### config.mk
export PLATFORM = asap7
export DESIGN_NAME = binary_div_24_12_uni
export DESIGN_NICKNAME = d
export VERILOG_FILES = /design/src/rtl/binary_div_24_12_uni.sv
export SDC_FILE = /design/constraint.sdc
export NUM_CORES = 1
export LEC_CHECK = 0
export ABC_AREA = 1
export BUFFER_PORTS_ARGS = -buffer_cell BUFx4_ASAP7_75t_R
export CORE_MARGIN = 0.5
export CORE_UTILIZATION = 31
export CORNER = TC
export DETAILED_ROUTE_END_ITERATION = 12
export SLEW_MARGIN = 20
export SYNTH_ARGS = -nofsm -noshare
export SYNTH_HDL_FRONTEND = slang
export SYNTH_SLANG_ARGS = --single-unit
### constraint.sdc
# times in ps, capacitances in fF
create_clock -name clk -period 690 [get_ports clk]
set_input_delay 138 -clock clk [delete_from_list [all_inputs] [get_ports clk]]
set_output_delay 138 -clock clk [all_outputs]
set_load 10 [all_outputs]
### src/rtl/binary_div_24_12_uni.sv
// Sequential unsigned restoring divider: DW-bit dividend by VW-bit divisor.
// One quotient bit is produced per enabled clock, MSB first, so a result is
// ready DW enabled edges after a start is accepted. A zero divisor still runs
// the full sequence and reports an all-ones quotient with the dz flag set.
module binary_div_24_12_uni #(
  parameter int DW = 24,
  parameter int VW = 12
) (
  input  logic          clk,
  input  logic          rst,
  input  logic          en,
  input  logic          start,
  input  logic [DW-1:0] N,
  input  logic [VW-1:0] D,
  output logic [DW-1:0] Q,
  output logic [VW-1:0] R,
  output logic          busy,
  output logic          done,
  output logic          dz
);

  localparam int CW = $clog2(DW);

  typedef enum logic {
    IDLE,
    CALC
  } state_t;

  state_t state, state_next;

  logic [CW-1:0] cnt;
  // Shift register: dividend bits leave at the top while quotient bits
  // enter at the bottom, so after DW steps it holds the full quotient.
  logic [DW-1:0] work;
  logic [VW-1:0] div_reg;
  logic [VW-1:0] prem;

  logic [VW:0]   trial;
  logic [VW:0]   diff;
  logic          take;
  logic [VW-1:0] prem_step;
  logic          last_step;

  // One restoring step plus next-state selection for the control FSM.
  always_comb begin
    trial      = {prem, work[DW-1]};
    diff       = trial - {1'b0, div_reg};
    take       = (trial >= {1'b0, div_reg});
    prem_step  = take ? diff[VW-1:0] : trial[VW-1:0];
    last_step  = (cnt == CW'(DW - 1));
    state_next = state;
    case (state)
      IDLE:    if (start) state_next = CALC;
      CALC:    if (last_step) state_next = IDLE;
      default: state_next = IDLE;
    endcase
  end

  // Control state register; frozen while the clock enable is low.
  always_ff @(posedge clk or posedge rst) begin
    if (rst) begin
      state <= IDLE;
    end else if (en) begin
      state <= state_next;
    end
  end

  // Operand capture, iteration datapath and result registers.
  always_ff @(posedge clk or posedge rst) begin
    if (rst) begin
      cnt     <= '0;
      work    <= '0;
      div_reg <= '0;
      prem    <= '0;
      Q       <= '0;
      R       <= '0;
      done    <= 1'b0;
      dz      <= 1'b0;
    end else if (en) begin
      done <= 1'b0;
      case (state)
        IDLE: begin
          if (start) begin
            work    <= N;
            div_reg <= D;
            prem    <= '0;
            cnt     <= '0;
          end
        end
        CALC: begin
          work <= {work[DW-2:0], take};
          prem <= prem_step;
          cnt  <= cnt + CW'(1);
          if (last_step) begin
            cnt  <= '0;
            done <= 1'b1;
            if (div_reg == '0) begin
              Q  <= '1;
              R  <= '0;
              dz <= 1'b1;
            end else begin
              Q  <= {work[DW-2:0], take};
              R  <= prem_step;
              dz <= 1'b0;
            end
          end
        end
        default: ;
      endcase
    end
  end

  assign busy = (state == CALC);

endmodule

Word level (Yosys, flattened, before mapping)

Cells that the tools add are included.

Bitwise operators: 1
Order comparisons: 1
Equal/unequal tests: 2
Add/sub/neg operators: 2
Reductions and logical operators: 4
Mux-type cells: 16

Operators with widths:

| operator                                                      | number |
|---|---|
| 24-bit 2-to-1 mux                                             | 2 |
| 24-bit one-hot mux with 2 select lines                        | 1 |
| 12-bit 2-to-1 mux                                             | 3 |
| 12-bit one-hot mux with 2 select lines                        | 1 |
| 13-bit by 12-bit >= comparator with 1-bit output              | 1 |
| 12-bit logical NOT                                            | 1 |
| 12-bit subtractor                                             | 1 |
| 5-bit 2-to-1 mux                                              | 2 |
| 5-bit one-hot mux with 2 select lines                         | 1 |
| 3-bit AND reduction                                           | 2 |
| 5-bit by 1-bit adder with 5-bit output, second input constant | 1 |
| 5-bit == test, second input constant                          | 1 |
| 1-bit 2-to-1 mux                                              | 5 |
| 2-bit inequality test, second input constant                  | 1 |
| 1-bit one-hot mux with 2 select lines                         | 1 |
| 2-bit AND reduction                                           | 1 |
| 1-bit NOT                                                     | 1 |

Register bits after elaboration: 92
Output and inout bits: 39
Word-level logic and storage cells: 35
Input port bits: 40

Logic depth before layout (Yosys ltp)

Gate-level depths: netlist of run 1.

Depth in word-level cells: 3
Mapped depth: 11
Gate-level depth less buffers: 11

Least setup slack after synthesis of run 1

Ideal clock, no wire load.

Path type: input-to-reg
From: input port en
To: register Q[10]
Stages on the path: 8
Buffers on the path: 2
Setup time: 28.6 ps
Slack: 351.9 ps
Required time: 661.4 ps
Data arrival time: 309.5 ps
Cells stage by stage: INVx1 > NOR2x1 > INVx1 > OR3x1 > BUFx2 > INVx1 > BUFx3 > AOI22x1

Cells in the longest elaborated chain, start to end: 1

RTL lines:

| item                                 | RTL line | source |
|---|---|---|
| from (decl)                          | 11       | `input logic en,` |
| 3-bit AND reduction (no source line) | --       |  |
| to (signal assigned)                 | 102      | `Q <= {work[DW-2:0], take};` |
| to (decl)                            | 15       | `output logic [DW-1:0] Q,` |

No other way between the ends.
A chain may end at the register's enable or synchronous reset.

Worst setup path after layout of run 1

Ends and elaborated chain as after synthesis.

==> results of run 1 <==
-- routing by layer --
layer | global-route usage (%) | up-vias | wire (microns)
M7 | 0 | - | 0
M6 | 0 | 0 | 0
M5 | 1.46 | 0 | 32
M4 | 2.20 | 43 | 130
M3 | 13.8 | 254 | 746
M2 | 15.7 | 2816 | 570
M1 | - | 1865 | -
-- worst register-to-register path: cells and delay by family, from the launching register on --
family | cells | stage delay [ps]
DFF | 1 | 70
buffers and inverters | 4 | 137
AOI/OAI and AO/OA | 1 | 49
and+or+nand+nor | 3 | 131
-- power by group through the flow --
stage | clock (mW) | combinational [mW] | sequential [mW]
global route | 0.102 | 0.642 | 0.345
global placement | 0 | 0.611 | 0.344
CTS | 0.0968 | 0.617 | 0.340
detailed placement | 0 | 0.615 | 0.345
floorplan | 0 | 0.544 | 0.327
finish | 0.0948 | 0.613 | 0.339
-- stage by stage --
stage / utilization (%) / total power, mW
6_report: 38.1 / 1.05
4_1_cts: 38.0 / 1.05
3_5_place_dp: 37.1 / 0.961
3_3_place_gp: 37.1 / 0.955
5_1_grt: 38.1 / 1.09
2_1_floorplan: - / 0.870
-- area by class of cell --
cell class | count | area share [%]
timing repair buffer | 85 | 9.59
tap | 114 | 3.67
sequential | 92 | 38.5
clock buffer | 9 | 1.01
clock inverter | 7 | 1.35
inverter | 100 | 5.05
tie | 92 | 4.44
multi-input combinational | 283 | 36.4
-- worst max path at each step --
stage | from | end | slack (ps) | cells past startpoint
2_1_floorplan | rst | Q[0] | 309 | 1
3_3_place_gp | en | Q[8] | 174 | 9
3_5_place_dp | en | Q[10] | 166 | 9
4_1_cts | en | Q[19] | 241 | 9
5_1_grt | en | Q[10] | 255 | 11
6_report | en | Q[10] | 261 | 11
-- synthesized netlist by cell type (all sizes together) --
master	n
OR2	2
OAI21	39
DFFASRHQN	92
OAI22	2
AOI211	4
XNOR2	3
NAND2	35
NAND3	1
AND3	11
OA21	1
TIEHI	1
AOI221	14
AND2	3
OA211	1
BUF	26
NOR2	45
AOI22	24
AO21	35
XOR2	19
OR3	2
AOI21	24
NOR3	1
AO221	3
MAJ	2
AND4	3
FA	1
INV	100
AO32	8
-- cell families (layout without fill, tap and decap cells) --
family | Yosys count | in the layout | share of synthesized area (%)
buffers and inverters | 126 | 201 | 9.06
xor gates and xnor gates | 22 | 22 | 4.76
other | 1 | 92 | 0.0586
DFF | 92 | 92 | 46.7
and+or+nand+nor | 103 | 103 | 12.9
adders and majority gates | 3 | 3 | 0.625
AOI/OAI and AO/OA | 155 | 155 | 25.9
-- layout by cell type (no fill, tap or decap), drive strengths merged --
cell / instances
AND2: 3
AND3: 11
AND4: 3
AO21: 35
AO221: 3
AO32: 8
AOI21: 24
AOI211: 4
AOI22: 24
AOI221: 14
BUF: 94
CKINVDC: 2
DFFASRHQN: 92
FA: 1
INV: 105
MAJ: 2
NAND2: 35
NAND3: 1
NOR2: 45
NOR3: 1
OA21: 1
OA211: 1
OAI21: 39
OAI22: 2
OR2: 2
OR3: 2
TIEHI: 92
XNOR2: 3
XOR2: 19
==> flow_summary_export.csv, run 1 <==
group,metric,value,unit
worst_setup_path,slowest_delay,47,ps
worst_setup_path,critPathTopFamily,"buffers and inverters",
synth,yosys-top-cells-area,"DFFASRHQNx1 (47%), OAI21x1 (6.1%), INVx1 (5.4%), NOR2x1 (4.8%), AOI22x1 (4.7%)",
worst_setup_path,r2r-start,"cnt[0]",
placement,hpwl,1070,microns
hold_path,whs_path_depth,1,
worst_setup_path,required,738,ps
clock_tree,clockBufferDepth,2,
worst_setup_path,cp_num_buf_inv,8,
route,routed_wl,1480,microns
power_and_ir_drop,internal_power,532,uW
timing,worstMarginPinSlew,191,ps
hold_path,hp-class,"reg2reg",
timing,drv_slew,0,
placement,postPlaceCellArea,88.2,sq um
timing,fin_crit_sh,62.2,%
layout,ff_latch_area,34.9,sq um
worst_setup_path,reg2regPathDepth,8,
worst_setup_path,critPathMaxFanout,29,
worst_setup_path,path_common_cell,"INVx1",
die,start_util,31.4,%
die,num_rows,57,
synth,ys_warn_count,1,
hold_path,hold_end,"Q[1]",
clock_tree,cts_inserted_buffers,9,
power_and_ir_drop,switching_share,49.2,%
route,vias,4978,
clock_tree,cts_max_level,3,
power_and_ir_drop,worst_ir_drop_vdd,2.42,mV
layout,fillCellCount,1169,
worst_setup_path,timing.rr.end,"Q[5]",
synth,synth_area,74.7,sq um
worst_setup_path,end_kind,"flip-flop",
worst_setup_path,start_kind,"input pin",
layout,drive_gt1_share,22.3,%
route,post-route-drc-count,0,
placement,place_ws,166,ps
layout,reg_top3,"Q: 24 flops, work: 24 flops",
placement,place_congestion,0.546,
route,routed_via_density,6.37,
global_routing,grt_pass1_wl,2320,microns
global_routing,grt_pass1_vias,4549,
timing,rsz0062_at_grt,"false",
die,die-width,16.5,microns
power_and_ir_drop,power_density,11500,nW/um^2
global_routing,grt.overflow.total,0,
clock_tree,cts-root-buf,"BUFx4",
route,routedWlPerCell,1.89,microns
clock_tree,cts_tree,"done",
clock_tree,cts_setup_buffers,0,
hold_path,min_from,"work[0]",
timing,final.min_clock_period,429,ps
power_and_ir_drop,p_leak,58.8,nW
worst_setup_path,critical_path_class,"in2reg",
clock_tree,path_clk_slew,30,ps
layout,synthToLayoutAreaGrowth,21.4,%
power_and_ir_drop,p_comb_share,58.6,%
timing,finalSetupTns,0,ps
layout,multi_input_area,33.0,sq um
layout,final_cell_area,90.7,sq um
clock_tree,clk_latency,69,ps
route,drtIter0Drc,105,
synth,synth_top_area_share,46.7,%
worst_setup_path,cp_cell_sequence,"BUFx4 > INVx1 > NOR2x1 > BUFx3 > INVx1 > BUFx3 > OR3x1 > INVx1 > BUFx6f > BUFx6f > AOI22x1",
die,ioPinCount,79,
run,cap_violations,0,
timing,fmax,2.33,GHz
run_status,status,"completed",
synth,synth_cells,502,
worst_setup_path,rrSetupSlack,283,ps
synth,synth_area_leader_cell,"DFFASRHQNx1",
timing,setup_viol,0,
timing,hold_ws,55.1,ps
timing,fin_skew,6.14,ps
die,die-area,273,sq um
synth,ys_seq_area_share,46.7,%
layout,antennaDiodeCount,0,
route,drtPass1Iterations,4,
clock_tree,cts_hold_buf,0,
worst_setup_path,cp_slowest_cell,"BUFx3",
worst_setup_path,cp.arrival,477,ps
timing,fin_ws,261,ps
synth,syn_avg_cell_area,0.149,sq um
power_and_ir_drop,seqPwrFrac,32.3,%
synth,ys_seq_elements,92,
power_and_ir_drop,clkPwrFrac,9.1,%
clock_tree,cts_resized,0,
die,die_h,16.5,microns
synth,synth.distinct_cells,39,
die,core,238,sq um
layout,instances_no_fill,782,
placement,io_buffers,78,
placement,placed_cells,764,
global_routing,grt_use_total,6.80,%
timing,max-slew-margin-rel,40.3,%
clock_tree,numClockSinks,92,
global_routing,grt_max_degree,49,
layout,layout.nets,704,
route,ant_nets,0,
power_and_ir_drop,p_switching,515,uW
timing,hold_viol,0,
(Power assumes the default switching activity.)
==> run 2: changes to the inputs <==
- clock period: 690 -> 370 ps (I/O delays scaled with it)
==> run 2 against run 1 <==
Design area rose by 1.7%. Core utilization rose by 0.63 points. Cell count rose by 2.0%. Flip-flop and latch count did not move. Clock-buffer cell count rose by 1. Combinational power rose by 96%.
==> flow_summary_export.csv, run 2 (same netlist as run 1, synthesis figures left out) <==
group,metric,value,unit
die,die-width,16.5,microns
placement,place_congestion,0.544,
worst_setup_path,end_kind,"flip-flop",
clock_tree,cts-root-buf,"BUFx4",
route,routed_via_density,6.32,
route,post-route-drc-count,0,
clock_tree,cts_setup_buffers,0,
power_and_ir_drop,seqPwrFrac,30.8,%
layout,antennaDiodeCount,0,
timing,fin_skew,5.47,ps
power_and_ir_drop,p_switching,964,uW
timing,worstMarginPinSlew,150,ps
die,start_util,31.4,%
clock_tree,path_clk_slew,30,ps
timing,max-slew-margin-rel,53.3,%
layout,reg_top3,"Q: 24 flops, work: 24 flops",
placement,io_buffers,78,
layout,drive_gt1_share,24.1,%
timing,fin_crit_sh,94.9,%
worst_setup_path,required,417,ps
worst_setup_path,critical_path_class,"reg2reg",
global_routing,grt.overflow.total,0,
power_and_ir_drop,internal_power,1.02,mW
clock_tree,cts_resized,0,
power_and_ir_drop,power_density,21600,nW/um^2
run_status,status,"completed",
power_and_ir_drop,p_comb_share,60.3,%
global_routing,grt_pass1_wl,2480,microns
timing,fmax,2.85,GHz
worst_setup_path,critPathMaxFanout,23,
timing,final.min_clock_period,351,ps
timing,setup_viol,0,
die,ioPinCount,79,
layout,synthToLayoutAreaGrowth,23.4,%
route,routed_wl,1550,microns
hold_path,hp-class,"in2async",
layout,layout.nets,720,
timing,hold_ws,22.3,ps
run,cap_violations,0,
placement,hpwl,1120,microns
die,die-area,273,sq um
global_routing,grt_use_total,7.24,%
timing,hold_viol,0,
route,drtIter0Drc,85,
placement,postPlaceCellArea,90.0,sq um
route,vias,5043,
clock_tree,clockBufferDepth,2,
layout,fillCellCount,1137,
die,core,238,sq um
power_and_ir_drop,total_power,1.99,mW
power_and_ir_drop,clkPwrFrac,8.9,%
clock_tree,clk_latency,68,ps
timing,finalSetupTns,0,ps
route,ant_nets,0,
global_routing,grt_pass1_vias,4944,
global_routing,grt_max_degree,48,
layout,final_cell_area,92.2,sq um
die,die_h,16.5,microns
layout,final_cell_mix,"DFFASRHQNx1 (92), TIEHIx1 (92), INVx1 (91)",
power_and_ir_drop,switching_share,48.5,%
route,routedWlPerCell,1.94,microns
route,drtPass1Iterations,4,
clock_tree,cts_tree,"done",
timing,rsz0062_at_grt,"false",
die,num_rows,57,
clock_tree,numClockSinks,92,
power_and_ir_drop,worst_ir_drop_vdd,5.33,mV
worst_setup_path,start_kind,"flip-flop",
clock_tree,cts_max_level,3,
power_and_ir_drop,p_leak,61.0,nW
timing,drv_slew,0,
clock_tree,cts_inserted_buffers,9,
clock_tree,cts_hold_buf,0,
worst_setup_path,cp.arrival,398,ps
==> run 2: changes by cell type in the layout (fill, tap and decap cells not counted), sizes merged <==
cell / delta
BUF: +17
INV: -1
==> run 2: final timing paths <==
check | end | slack, ps | startpoint | depth (start not counted)
max in group asynchronous | R[7] | 263 | rst | 3
worst max-delay path | Q[5] | 19 | cnt[0] | 8
worst min register to register | Q[15] | 56 | Q[15] | 1
worst max register to register | Q[5] | 19 | cnt[0] | 8
worst min-delay path | prem[1] | 22 | rst | 2
min in group clk | div_reg[6] | 29 | D[6] | 2
==> run 2: through the flow <==
stage | util [%] | setup slack (ps) | instances
floorplan | - | 45.2 | 593
global placement | 37.9 | 24.8 | 782
detailed placement | 37.9 | 18.8 | 782
CTS | 38.8 | 19.0 | 798
global route | 38.8 | 2.70 | 798
finish | 38.8 | 19.0 | 798
==> run 2: power groups by stage <==
stage	Sequential, mW	Combinational [mW]	Clock (mW)
finish	0.612	1.20	0.177
CTS	0.613	1.21	0.182
detailed placement	0.623	1.20	0
global placement	0.622	1.20	0
global route	0.621	1.25	0.191
floorplan	0.610	1.01	0
==> run 2: layout make-up <==
cell class,instances,area [sq um],share of cell area (%)
clock buffers,10,1.09,1.19
clock inverters,6,1.04,1.12
inverters,100,4.58,4.97
multi-input cells,283,33.0,35.8
flip-flops and latches,92,34.9,37.8
well taps,114,3.32,3.61
tie cells,92,4.02,4.37
repair buffers,101,10.2,11.1
==> run 2: worst max-delay path: stages, from the launching register on <==
cell and delay, ps:
DFFASRHQNx1 70, INVx2 17, AND3x1 36, INVx1 12, OR3x1 33, INVx1 17, AND3x2 43, INVx2 56
AOI22x1 35
==> run 2: routing by layer <==
layer	routed length [microns]	vias up	GRT usage (%)
M7	0	-	0
M6	0	0	0
M5	29	0	1.29
M4	128	37	2.44
M3	792	257	15.1
M2	599	2851	16.5
M1	-	1898	-
==> run 3: changes to the inputs <==
- ABC_AREA: 1 -> not set
==> run 3 against run 2 <==
Register-to-register slack got worse by 6 ps. Via count rose by 11%. Sequential share of layout area fell by 0.84 points. Maximum frequency fell by 1.6%. Flip-flop and latch count did not move. Clock-buffer cell count did not move. Design area rose by 2.3%. Combinational power fell by 19%. Wire length rose by 8.5%. Cell count rose by 4.3%. Critical path depth rose by 2. Hold slack got worse by 0.41 ps. Critical path type unchanged. Critical endpoint is now R[10]. Largest cell class is now multi-input gates. Largest power group unchanged.
==> flow_summary_export.csv, run 3 <==
group,metric,value,unit
synth,ys_warn_count,1,
timing,hold_viol,0,
worst_setup_path,cp_slowest_cell,"DFFASRHQNx1",
worst_setup_path,reg2regPathDepth,10,
synth,yosys-top-cells-area,"DFFASRHQNx1 (45%), OA21x2 (5.0%), INVx1 (4.9%), AOI22x1 (4.9%), AO21x1 (4.3%)",
global_routing,grt_pass1_vias,5189,
timing,fin_skew,5.52,ps
hold_path,hp-class,"in2async",
worst_setup_path,critPathTopFamily,"simple AND/OR/NAND/NOR gates",
route,routed_via_density,6.70,
clock_tree,path_clk_slew,31,ps
die,start_util,31.5,%
run_status,status,"completed",
synth,synth_area_leader_cell,"DFFASRHQNx1",
synth,ys_seq_elements,92,
synth,synth_common_cells,"DFFASRHQNx1 (92), INVx1 (87), AO21x1 (38), OA21x2 (38), AND3x1 (34)",
route,m2_length,680,microns
route,wl_m3,855,microns
global_routing,grt_pass1_wl,2650,microns
die,num_rows,58,
clock_tree,cts-root-buf,"BUFx4",
timing,drv_slew,0,
worst_setup_path,required,422,ps
synth,synth_area,77.4,sq um
power_and_ir_drop,power_density,18300,nW/um^2
layout,layout.nets,752,
die,die_h,16.8,microns
worst_setup_path,cp_cell_sequence,"INVx1 > AND2x2 > FAx1 > OR2x2 > AO221x1 > AND3x2 > AO211x2 > AND5x1 > OR4x1 > AO21x1",
timing,final.min_clock_period,357,ps
clock_tree,cts_tree,"done",
placement,postPlaceCellArea,91.8,sq um
worst_setup_path,cp_num_buf_inv,1,
layout,final_cell_area,94.2,sq um
die,die-width,16.8,microns
power_and_ir_drop,worst_ir_drop_vdd,4.22,mV
worst_setup_path,cp.arrival,408,ps
layout,reg_top3,"Q: 24 flops, work: 24 flops",
clock_tree,clk_latency,68,ps
timing,fin_crit_sh,96.4,%
worst_setup_path,start_kind,"flip-flop",
timing,max-slew-margin-rel,56.5,%
synth,ys_seq_area_share,45.1,%
timing,setup_viol,0,
clock_tree,clockBufferDepth,2,
die,die-area,282,sq um
route,m4_length,107,microns
clock_tree,cts_max_level,3,
run,cap_violations,0,
layout,final_cell_mix,"DFFASRHQNx1 (92), TIEHIx1 (92), BUFx4 (87)",
worst_setup_path,slowest_delay,64,ps
synth,synth_top_area_share,45.1,%
synth,synth.distinct_cells,41,
layout,antennaDiodeCount,0,
timing,worstMarginPinSlew,139,ps
clock_tree,numClockSinks,92,
placement,place_congestion,0.584,
worst_setup_path,critPathMaxFanout,4,
route,routedWlPerCell,2.02,microns
layout,synthToLayoutAreaGrowth,21.8,%
worst_setup_path,end_kind,"flip-flop",
route,vias,5578,
global_routing,grt.overflow.total,0,
power_and_ir_drop,p_leak,68.9,nW
die,core,246,sq um
worst_setup_path,critical_path_class,"reg2reg",
placement,hpwl,1210,microns
die,ioPinCount,79,
route,drtIter0Drc,140,
route,drtPass1Iterations,3,
layout,drive_gt1_share,30.6,%
synth,synthArstFlopShare,100,%
route,post-route-drc-count,0,
route,routed_wl,1680,microns
synth,syn_avg_cell_area,0.143,sq um
synth,synth_top_flop_cell,"DFFASRHQNx1",
clock_tree,cts_inserted_buffers,9,
worst_setup_path,cp_num_cells,10,
global_routing,grt_use_total,7.40,%
global_routing,grt_max_degree,45,
synth,synth_cells,542,
placement,io_buffers,78,
synth,synth.most_common_cell,"DFFASRHQNx1",
timing,finalSetupTns,0,ps
timing,fmax,2.80,GHz
route,ant_nets,0,
timing,rsz0062_at_grt,"false",
[run 3: cell count changes after synthesis, moves of 8 or more]
cell / before / now
AOI221x1: 14 / 0
NAND2x1: 32 / 24
XOR2x2: 18 / 2
AND2x2: 3 / 19
AO221x1: 3 / 11
AND3x1: 10 / 34
OAI21x1: 39 / 8
OR2x2: 2 / 10
OA21x2: 1 / 38
OA211x2: 1 / 9
NOR2x1: 41 / 22
AOI21x1: 24 / 7
OR3x1: 2 / 12
AND4x1: 2 / 13
[run 3: final cells by class]
class | instances | area (sq um)
repair buffers | 101 | 10.1
multi-input cells | 326 | 35.5
fillers | 1260 | 152
tie cells | 92 | 4.02
inverters | 89 | 3.95
clock buffers | 10 | 1.09
flip-flops and latches | 92 | 34.9
well taps | 116 | 3.38
clock inverters | 6 | 1.28
[run 3: layer usage]
layer | GRT usage (%) | part of all wire, % | up-vias
M4 | 1.73 | 6.4 | 70
M3 | 15.1 | 51 | 237
M2 | 17.4 | 40 | 3174
M7 | 0 | 0 | -
M5 | 1.91 | 2.2 | 0
M6 | 0 | 0 | 0
M1 | - | - | 2097
[run 3: logic make-up (layout without fill, tap and decap cells)]
family / count (synthesis) / count (layout) / synth area share, %
AOI/OAI and AO/OA: 163 / 163 / 24.8
and+or+nand+nor: 147 / 147 / 17.6
buffers and inverters: 123 / 206 / 9.08
DFF: 92 / 92 / 45.1
xor gates and xnor gates: 13 / 13 / 2.81
adders and majority gates: 3 / 3 / 0.603
other: 1 / 92 / 0.0565
[run 3: path summary, 6_finish.rpt]
kind                                  from         end  slack (ps)
max in group asynchronous              rst    work[12]         248
worst min register to register       Q[15]       Q[15]          56
worst min-delay path                   rst    prem[11]          22
worst max-delay path            div_reg[0]       R[10]          13
min in group clk                      D[4]  div_reg[4]          32
worst max register to register  div_reg[0]       R[10]          13
[run 3: what timing repair did]
item | 4_1_cts | 5_1_grt
hold buffers | 0 | 0
endpoints found under the setup margin | 0 | 4
resized for setup | 0 | 2
setup buffers | 0 | 1
[run 3: stage by stage]
stage / hold slack (ps) / total power [mW] / util (%) / setup WS [ps] / cells
floorplan: 55.3 / 1.39 / - / 15.9 / 633
global placement: 56.6 / 1.55 / 37.3 / 12.7 / 815
detailed placement: 57.4 / 1.55 / 37.3 / 9.72 / 815
CTS: 22.8 / 1.73 / 38.3 / 5.27 / 831
global route: 20.0 / 1.79 / 38.3 / 1.33 / 832
finish: 21.9 / 1.73 / 38.3 / 13.3 / 832
[run 3: power breakdown]
part	switching, mW	total, mW	internal (mW)
combinational	0.539	0.977	0.438
clock	0.116	0.180	0.0645
sequential	0.129	0.568	0.439
total	0.784	1.73	0.942
